<file path="src/rtl/serial_subtractor_if.sv">
// Operand/result handshake bundle for serial_subtractor.
// The zero/overflow flag signals exist only when SERIAL_SUB_FLAGS_EN is defined.
interface serial_subtractor_if #(
   parameter int NUMBITS = 16
);
   logic [NUMBITS-1:0] A;
   logic [NUMBITS-1:0] B;
   logic               borrowin;
   logic               in_valid;
   logic               in_ready;
   logic [NUMBITS-1:0] result;
   logic               borrowout;
   logic               out_valid;
   logic               out_ready;
`ifdef SERIAL_SUB_FLAGS_EN
   logic               zero;
   logic               overflow;
`endif

   modport master (
      output A, B, borrowin, in_valid, out_ready,
      input  in_ready, result, borrowout, out_valid
`ifdef SERIAL_SUB_FLAGS_EN
      , input zero, overflow
`endif
   );

   modport slave (
      input  A, B, borrowin, in_valid, out_ready,
      output in_ready, result, borrowout, out_valid
`ifdef SERIAL_SUB_FLAGS_EN
      , output zero, overflow
`endif
   );
endinterface

</file>
<file path="src/rtl/serial_subtractor.sv">
// Bit-serial subtractor: result = A - B - borrowin, one bit per clock, LSB first.
// Optional zero/overflow flag outputs are enabled by defining SERIAL_SUB_FLAGS_EN.
module serial_subtractor #(
   parameter int NUMBITS = 16
) (
   input logic               clk,
   input logic               rst,
   serial_subtractor_if.slave bus
);
   localparam int CW = (NUMBITS > 1) ? $clog2(NUMBITS) : 1;
   localparam logic [CW-1:0] LAST_BIT = CW'(NUMBITS - 1);

   typedef enum logic [1:0] {IDLE, BUSY, DONE} state_t;

   state_t             r_state;
   state_t             w_state_nxt;
   logic [NUMBITS-1:0] r_a;
   logic [NUMBITS-1:0] r_b;
   logic [NUMBITS-1:0] r_result;
   logic               r_br;
   logic               r_borrowout;
   logic [CW-1:0]      r_cnt;

   logic               w_in_ready;
   logic               w_out_valid;
   logic               w_accept;
   logic               w_last;
   logic               w_d;
   logic               w_br_nxt;
   logic [NUMBITS-1:0] w_result_nxt;

   assign w_accept     = (r_state == IDLE) && bus.in_valid;
   assign w_last       = (r_cnt == LAST_BIT);
   assign w_d          = r_a[0] ^ r_b[0] ^ r_br;
   assign w_br_nxt     = (~r_a[0] & r_b[0]) | (~(r_a[0] ^ r_b[0]) & r_br);
   // Difference bits enter at the MSB so the word is aligned after NUMBITS shifts.
   assign w_result_nxt = {w_d, r_result[NUMBITS-1:1]};

   always_ff @(posedge clk or posedge rst) begin
      if (rst) begin
         r_state <= IDLE;
      end else begin
         r_state <= w_state_nxt;
      end
   end

   always_comb begin
      w_state_nxt = r_state;
      w_in_ready  = 1'b0;
      w_out_valid = 1'b0;
      case (r_state)
         IDLE: begin
            w_in_ready = 1'b1;
            if (bus.in_valid) w_state_nxt = BUSY;
         end
         BUSY: begin
            if (w_last) w_state_nxt = DONE;
         end
         DONE: begin
            w_out_valid = 1'b1;
            if (bus.out_ready) w_state_nxt = IDLE;
         end
         default: w_state_nxt = IDLE;
      endcase
   end

   always_ff @(posedge clk or posedge rst) begin
      if (rst) begin
         r_a         <= '0;
         r_b         <= '0;
         r_br        <= 1'b0;
         r_cnt       <= '0;
         r_result    <= '0;
         r_borrowout <= 1'b0;
      end else if (w_accept) begin
         r_a      <= bus.A;
         r_b      <= bus.B;
         r_br     <= bus.borrowin;
         r_cnt    <= '0;
         r_result <= '0;
      end else if (r_state == BUSY) begin
         r_a      <= {1'b0, r_a[NUMBITS-1:1]};
         r_b      <= {1'b0, r_b[NUMBITS-1:1]};
         r_br     <= w_br_nxt;
         r_result <= w_result_nxt;
         // Counter parks at zero after the last bit so it never passes NUMBITS-1.
         r_cnt    <= w_last ? '0 : r_cnt + 1'b1;
         if (w_last) r_borrowout <= w_br_nxt;
      end
   end

`ifdef SERIAL_SUB_FLAGS_EN
   logic r_zero;
   logic r_overflow;

   // On the last bit r_a[0]/r_b[0] hold the operand sign bits and w_d is the result sign.
   always_ff @(posedge clk or posedge rst) begin
      if (rst) begin
         r_zero     <= 1'b0;
         r_overflow <= 1'b0;
      end else if ((r_state == BUSY) && w_last) begin
         r_zero     <= (w_result_nxt == '0);
         r_overflow <= (r_a[0] != r_b[0]) && (w_d != r_a[0]);
      end
   end

   assign bus.zero     = r_zero;
   assign bus.overflow = r_overflow;
`endif

   assign bus.in_ready  = w_in_ready;
   assign bus.out_valid = w_out_valid;
   assign bus.result    = r_result;
   assign bus.borrowout = r_borrowout;
endmodule

</file>
<file path="src/flat_wrapper.sv">
// flat-port wrapper written by rule: the top's interface ports become plain ports
module serial_subtractor_flat 
#(
   parameter int NUMBITS = 16
)
  (clk, rst, bus_A, bus_B, bus_borrowin, bus_in_valid, bus_out_ready, bus_in_ready, bus_result, bus_borrowout, bus_out_valid);
  serial_subtractor_if #(.NUMBITS(NUMBITS)) bus_i ();
  input logic clk;
  input logic rst;
  input wire logic [$bits(bus_i.A)-1:0] bus_A;
  input wire logic [$bits(bus_i.B)-1:0] bus_B;
  input wire logic [$bits(bus_i.borrowin)-1:0] bus_borrowin;
  input wire logic [$bits(bus_i.in_valid)-1:0] bus_in_valid;
  input wire logic [$bits(bus_i.out_ready)-1:0] bus_out_ready;
  output wire logic [$bits(bus_i.in_ready)-1:0] bus_in_ready;
  output wire logic [$bits(bus_i.result)-1:0] bus_result;
  output wire logic [$bits(bus_i.borrowout)-1:0] bus_borrowout;
  output wire logic [$bits(bus_i.out_valid)-1:0] bus_out_valid;
  assign bus_i.A = bus_A;
  assign bus_i.B = bus_B;
  assign bus_i.borrowin = bus_borrowin;
  assign bus_i.in_valid = bus_in_valid;
  assign bus_i.out_ready = bus_out_ready;
  assign bus_in_ready = bus_i.in_ready;
  assign bus_result = bus_i.result;
  assign bus_borrowout = bus_i.borrowout;
  assign bus_out_valid = bus_i.out_valid;
  serial_subtractor #(.NUMBITS(NUMBITS)) u_core (.clk(clk), .rst(rst), .bus(bus_i));
endmodule
</file>
<file path="config.mk">
export PLATFORM = asap7
export DESIGN_NAME = serial_subtractor_flat
export DESIGN_NICKNAME = d
export VERILOG_FILES = /design/src/rtl/serial_subtractor_if.sv /design/src/rtl/serial_subtractor.sv /design/src/flat_wrapper.sv
export SDC_FILE = /design/constraint.sdc
export NUM_CORES = 1
export LEC_CHECK = 0
export BUFFER_PORTS_ARGS = -buffer_cell BUFx2_ASAP7_75t_R
export CORE_ASPECT_RATIO = 2
export CORE_MARGIN = 1
export CORE_UTILIZATION = 45
export CORNER = TC
export DETAILED_ROUTE_END_ITERATION = 10
export PLACE_DENSITY_LB_ADDON = 0.12
export RECOVER_POWER = 50
export SYNTH_ARGS = -nofsm -noshare
export SYNTH_HDL_FRONTEND = slang
export SYNTH_SLANG_ARGS = --single-unit
</file>
<file path="constraint.sdc">
# times in ps, capacitances in fF
create_clock -name clk -period 450 [get_ports clk]
set_clock_uncertainty 20 [all_clocks]
set_input_delay 135 -clock clk [delete_from_list [all_inputs] [get_ports clk]]
set_output_delay 135 -clock clk [all_outputs]
set_load 2 [all_outputs]
</file>
# After elaboration in Yosys (flattened, before gate mapping)
# Cells that the tools add are included.
# totals
input_bits	37
regBits	56
elab_cells	44
# classes
n_mux	17
n_addsub	1
bitwise_logic	8
n_eq_ne	6
reduce_logical	5
# ops
cell	count
$mux 16	6
$mux 4	3
$mux 2	3
$pmux 2 s3	1
$reduce_and 3->1	2
$add 4x1->4 const B	1
$eq 4x4->1 const B	1
$mux 1	4
$ne 2x2->1 const B	2
$not 1->1	3
$and 1x1->1	2
$eq 2x1->1 const B	1
$eq 2x2->1 const B	1
$logic_not 2->1	1
$ne 2x1->1 const B	1
$reduce_bool 2->1	1
$xor 1x1->1	2
$logic_and 1x1->1	1
$or 1x1->1	1

# Logic depth before layout (Yosys ltp)
# Gate-level depths: netlist of the first run.
# depth
depth_word	6
ltp_mapped	6
mapped_depth_nobuf	4

# Worst setup path before layout of the first run
# Ideal clock, no wire load.
# synth_path
path_type	in2reg
from	input port bus_in_valid
to	register u_core.r_result[15], in the netlist u_core.bus.result[15]
path_buffers	2
setup_time_ps	28.3
stages	5
slack_ps	168.6
required_ps	401.7
arrival_ps	233.2
cell_sequence	AND3x2 > BUFx6f > BUFx6f > OR3x1 > OAI21x1
# synth_via
elab_chain_cells	2
word_cells_on_any_way	3
classes_between	mux (1); reduce/logical (2)
# synth_rtl
element	line_no	text
start, declared	flat_wrapper.sv:13	input wire logic [$bits(bus_i.in_valid)-1:0] bus_in_valid;
$logic_and 1x1->1 *	serial_subtractor.sv:32	assign w_accept = (r_state == IDLE) && bus.in_valid;
$mux 16 / $reduce_bool 2->1 (equally long branches)	-	
end signal, assigned	serial_subtractor.sv:85	r_result <= w_result_nxt;
end, declared	serial_subtractor.sv:19	logic [NUMBITS-1:0] r_result;
# Mark *: on every way between the ends. The rest lies on a longest branch, timed or not.
# A chain may end at the register's enable or synchronous reset.

# Worst setup path after layout of the first run
# layout_path
from	register u_core.r_state[0]
to	output port bus_out_valid
# layout_via
elab_chain_cells	2
# layout_rtl
element	line_no	text
start, declared	serial_subtractor.sv:15	state_t r_state;
start signal, assigned	serial_subtractor.sv:43	r_state <= w_state_nxt;
$eq 2x2->1	serial_subtractor.sv:51	case (r_state)
$mux 1	serial_subtractor.sv:51	
end, declared	flat_wrapper.sv:18	output wire logic [$bits(bus_i.out_valid)-1:0] bus_out_valid;
# No other way between the ends.

==> flow_summary.toml, run 1 <==
[place]
gp_congestion = 0.509
io_buffer_count = 55
hpwl_um = 481
placed_cells = 413

[sta]
fmax_mhz = 2750
setup_viol = 0
tightest_slew_ps = 241
slew_headroom = 0.248
holdWs_ps = 36.7
rsz0062_at_grt = "false"
final.setup.tns_ps = 0
slew_violations = 0
period_share = 0.808
period_needed_ps = 364
final_hold_viol_count = 0

[cells_and_area]
multi_input_area_um2 = 11.8
syn_to_final_growth_pct = 22.3
fillCellCount = 447
layout.nets = 364
fin_cells = 421
final_cell_mix = "BUFx2 (57), INVx1 (56), DFFASRHQNx1 (56), TIEHIx1 (56), AO222x2 (31)"
final_common_cell = "BUFx2"
drive_above_1_share = 0.321
antenna_cells = 0
seqCellArea_um2 = 21.2

[clock_tree]
cts_resized = 0
cts_buffer_depth = 2
cts_sinks = 56
clk_pin_slew_ps = 29
cts_made_buffers = 5
clk_latency_ps = 60
hold_buffers = 0
htreeDepth = 2
root_buffer = "BUFx4"
cts_tree = "built"
postCtsSetupRepairBufs = 0

[critical_path]
setup.worst_path.start_class = "register"
end_kind = "output pin"
required_ps = 295
worstPathMaxFanout = 5
crit_arrival_ps = 209
crit_type = "register to output pin"

[route]
dr.pass1.iters = 4
antenna_left = 0
via_per_inst = 5.97
vias = 2515
first_iter_violations = 49
drt_wl_total_um = 702
route.detailed.drc = 0
routedWlPerCell_um = 1.67

[floorplanning]
die_x_um = 8.45
start_util = 0.460
core_area_um2 = 81.5
dieArea_um2 = 126
die_h_um = 14.9
ios = 56
rows = 47

[global_route]
grt_pass1_wl_mm = 1.16
grt_max_degree = 54
grt.overflow.total = 0
grt_use_total = 0.0732
grt_pass1_vias = 2421

[synth]
yosysTopAreaCell = "DFFASRHQNx1"
syn_area_um2 = 37.5
synth_warnings = 1
avgSynthCellArea_um2 = 0.168
ys_types = 24
synth_top_area_share = 0.567
syn_inst = 223
synth_area_leaders = "DFFASRHQNx1 (57%), AO222x2 (14%), INVx1 (6.4%), OAI21x1 (5.6%), OR3x1 (4.4%)"
ys_ff_latch = 56
yosysSeqAreaShare = 0.567

[min_path]
hp-class = "register to register"

[flow_run]
maxCapViolations = 0

[power_and_ir_drop]
pwr_density_cell_nw_per_um2 = 13200
p_leak_nw = 26.6
vdd_drop_max_uv = 2480

[status]
status = "complete, no violations"
power by group:
part | internal, W | switching [W] | leakage [nW]
combinational | 0.000123 | 0.000139 | 16.4
clock | 0.0000361 | 0.0000450 | 1.15
sequential | 0.000222 | 0.0000398 | 9.05
per-stage QoR:
step / util / total power [W] / worst slack, ps / instance area (um^2)
finish: 0.562 / 0.000604 / 86.3 / 45.8
CTS: 0.565 / 0.000611 / 85.2 / 46.0
global placement: 0.553 / 0.000528 / 88.5 / 45.1
detailed placement: 0.553 / 0.000531 / 89.3 / 45.1
floorplan: - / 0.000495 / 154 / 39.9
global route: 0.562 / 0.000629 / 74.6 / 45.8
state kept, by name, indices dropped and copies added, names as in the netlist:
signal                count
u_core.bus.result        16
u_core.r_a               16
u_core.r_b               16
u_core.r_cnt              4
u_core.r_state            2
u_core.bus.borrowout      1
u_core.r_br               1
path summary, 6_finish.rpt:
kind / start / to / slack, ps / depth (start not counted)
min in group asynchronous: rst / u_core.bus.result[5]$_DFFE_PP0P_ / 112 / 2
worst max-delay path: u_core.r_state[0]$_DFFE_PP0P_ / bus_out_valid / 86 / 3
worst min-delay path: u_core.bus.result[13]$_DFFE_PP0P_ / u_core.bus.result[12]$_DFFE_PP0P_ / 37 / 1
worst min register to register: u_core.bus.result[13]$_DFFE_PP0P_ / u_core.bus.result[12]$_DFFE_PP0P_ / 37 / 1
max in group asynchronous: rst / u_core.r_cnt[1]$_DFFE_PP0P_ / 150 / 3
worst max register to register: u_core.r_state[0]$_DFFE_PP0P_ / u_core.r_a[15]$_DFFE_PP0P_ / 134 / 4
critical path, cell delays in order, from the launching register on:
cell and delay, ps:
DFFASRHQNx1 70, INVx1 32, NOR2x1 20, BUFx2 28
kinds of logic (layout without fill, tap and decap cells):
kind of cell | count (synthesis) | count (layout) | synth area share
buffers and inverters | 73 | 122 | 0.115
AO/OA/AOI/OAI | 59 | 59 | 0.228
flip-flops | 56 | 56 | 0.567
AND/OR/NAND/NOR | 33 | 33 | 0.0837
adder cells (fa/ha/maj) | 1 | 1 | 0.00545
other | 1 | 56 | 0.00117
synth_stat cells:
master / count
BUFx2: 5
AND2x2: 1
AND3x1: 2
OAI21x1: 18
AO21x1: 6
NOR2x1: 3
OR3x1: 19
AND3x2: 1
AOI211x1: 1
INVx2: 1
OR2x2: 3
TIEHIx1: 1
AO222x2: 31
INVx1: 55
DFFASRHQNx1: 56
BUFx6f: 7
BUFx4f: 1
AOI21x1: 1
OA21x2: 2
NAND2x1: 1
AND2x6: 1
NOR3x1: 2
FAx1: 1
BUFx3: 4
metal layers:
layer | track usage | routed length [um] | up-vias
M6 | 0 | 0 | 0
M5 | 0.0358 | 41 | 0
M7 | 0 | 0 | -
M1 | - | - | 919
M3 | 0.143 | 365 | 144
M2 | 0.158 | 238 | 1412
M4 | 0.0252 | 57 | 40
final cells by class:
cell class | instances | area share
tie cells | 56 | 0.0534
repair buffers | 58 | 0.0926
flip-flops and latches | 56 | 0.463
inverters | 56 | 0.0534
well taps | 94 | 0.0598
multi-input cells | 93 | 0.257
clock buffers | 7 | 0.0188
clock inverters | 1 | 0.00159
Note: power is estimated with default switching activity, not from simulation.
==> inputs of run 2 (changes only) <==
Clock period 450 ps to 330 ps, I/O delays scaled along.
==> flow_summary.toml, run 2 (synthesis results as in run 1) <==
[clock_tree]
htreeDepth = 2
clk_pin_slew_ps = 31
hold_buffers = 0
clk_latency_ps = 61
root_buffer = "BUFx4"
cts_made_buffers = 5
cts_tree = "built"
cts_buffer_depth = 2
cts_sinks = 56

[sta]
rsz0062_at_grt = "false"
setup_viol = 0
slew_violations = 0
slew_headroom = 0.409
fin_ws_ps = 19.0
period_needed_ps = 311
final_hold_viol_count = 0
period_share = 0.943
tightest_slew_ps = 189
fmax_mhz = 3220
final.setup.tns_ps = 0

[floorplanning]
dieArea_um2 = 126
die_x_um = 8.45
core_area_um2 = 81.5
ios = 56
die_h_um = 14.9
rows = 47
start_util = 0.460

[route]
drt_wl_total_um = 712
via_per_inst = 5.93
m2Wirelength_um = 234
route.detailed.drc = 0
antenna_left = 0
vias = 2530
first_iter_violations = 84
dr.pass1.iters = 4
dr_wl_m4_um = 57
dr_wl_m3_um = 374
routedWlPerCell_um = 1.67
top_layer = "M5"

[cells_and_area]
final_common_cell = "BUFx2"
fin_util = 0.569
layout.nets = 370
drive_above_1_share = 0.336
final_cell_mix = "BUFx2 (58), DFFASRHQNx1 (56), TIEHIx1 (56)"
syn_to_final_growth_pct = 23.9
antenna_cells = 0

[global_route]
grt_max_degree = 54
grt_pass1_vias = 2485
grt.overflow.total = 0
grt_use_total = 0.0722
grt_pass1_wl_mm = 1.15

[place]
io_buffer_count = 55
gp_congestion = 0.505
hpwl_um = 508
dp_worst_setup_slack_ps = 47.7

[power_and_ir_drop]
pwr_density_cell_nw_per_um2 = 17800
total_power_w = 0.000825
vdd_drop_max_uv = 3360
p_leak_nw = 28.0

[critical_path]
setup.worst_path.start_class = "register"
crit_type = "register to output pin"
crit_arrival_ps = 192
worstPathMaxFanout = 5
required_ps = 211
end_kind = "output pin"

[status]
status = "complete, no violations"

[min_path]
hp-class = "input pin to register"

[flow_run]
maxCapViolations = 0
## run 2: changes by cell type in the layout (fill, tap and decap cells not counted), sizes merged
| cell | previous run | this run |
|---|---|---|
| BUF | 65 | 69 |
| INV | 57 | 59 |
## run 2: critical path, cell delays in order, from the launching register on
cell	delay, ps
DFFASRHQNx1	79
AND2x2	32
BUFx2	21
## run 2: worst paths after layout
check | startpoint | endpoint | slack, ps | depth (start not counted)
max in group asynchronous | rst | u_core.r_cnt[1]$_DFFE_PP0P_ | 85 | 3
hold reg to reg | u_core.bus.result[6]$_DFFE_PP0P_ | u_core.bus.result[5]$_DFFE_PP0P_ | 35 | 1
setup / recovery | u_core.r_state[1]$_DFFE_PP0P_ | bus_in_ready | 19 | 2
setup reg to reg | u_core.r_state[0]$_DFFE_PP0P_ | u_core.r_cnt[1]$_DFFE_PP0P_ | 41 | 6
hold / removal | bus_A[15] | u_core.r_a[15]$_DFFE_PP0P_ | 34 | 2
min in group asynchronous | rst | u_core.r_a[9]$_DFFE_PP0P_ | 56 | 2
## run 2: timing repair
action / in CTS / in global routing
setup endpoints to repair: 0 / 2
gates resized for setup: 0 / 0
setup buffers: 0 / 4
## run 2: where the power goes
group	internal, W	leakage [nW]	total (W)	switching, W
logic	0.000174	18.0	0.000366	0.000192
registers	0.000302	9.05	0.000357	0.0000555
clock network	0.0000328	0.929	0.000101	0.0000680
total	0.000509	28.0	0.000825	0.000316
## run 2: metal layers
metal | vias up | GRT usage
M3 | 129 | 0.151
M6 | 0 | 0
M1 | 931 | -
M5 | 0 | 0.0345
M4 | 40 | 0.0231
M2 | 1430 | 0.145
M7 | - | 0
## run 2: stage by stage
step / hold slack, ps / cell area (um^2) / instances
floorplan: 37.3 / 39.9 / 278
global placement: 39.5 / 45.5 / 415
detailed placement: 40.3 / 45.5 / 415
CTS: 33.4 / 46.3 / 423
global route: 31.6 / 46.4 / 427
finish: 34.3 / 46.4 / 427
## run 2: layout make-up
type	instances	area [um^2]
clock buffers	5	0.510
clock inverters	3	0.277
fillers	490	35.1
inverters	56	2.46
multi-input cells	93	11.9
flip-flops and latches	56	21.2
well taps	94	2.74
tie cells	56	2.45
repair buffers	64	4.87
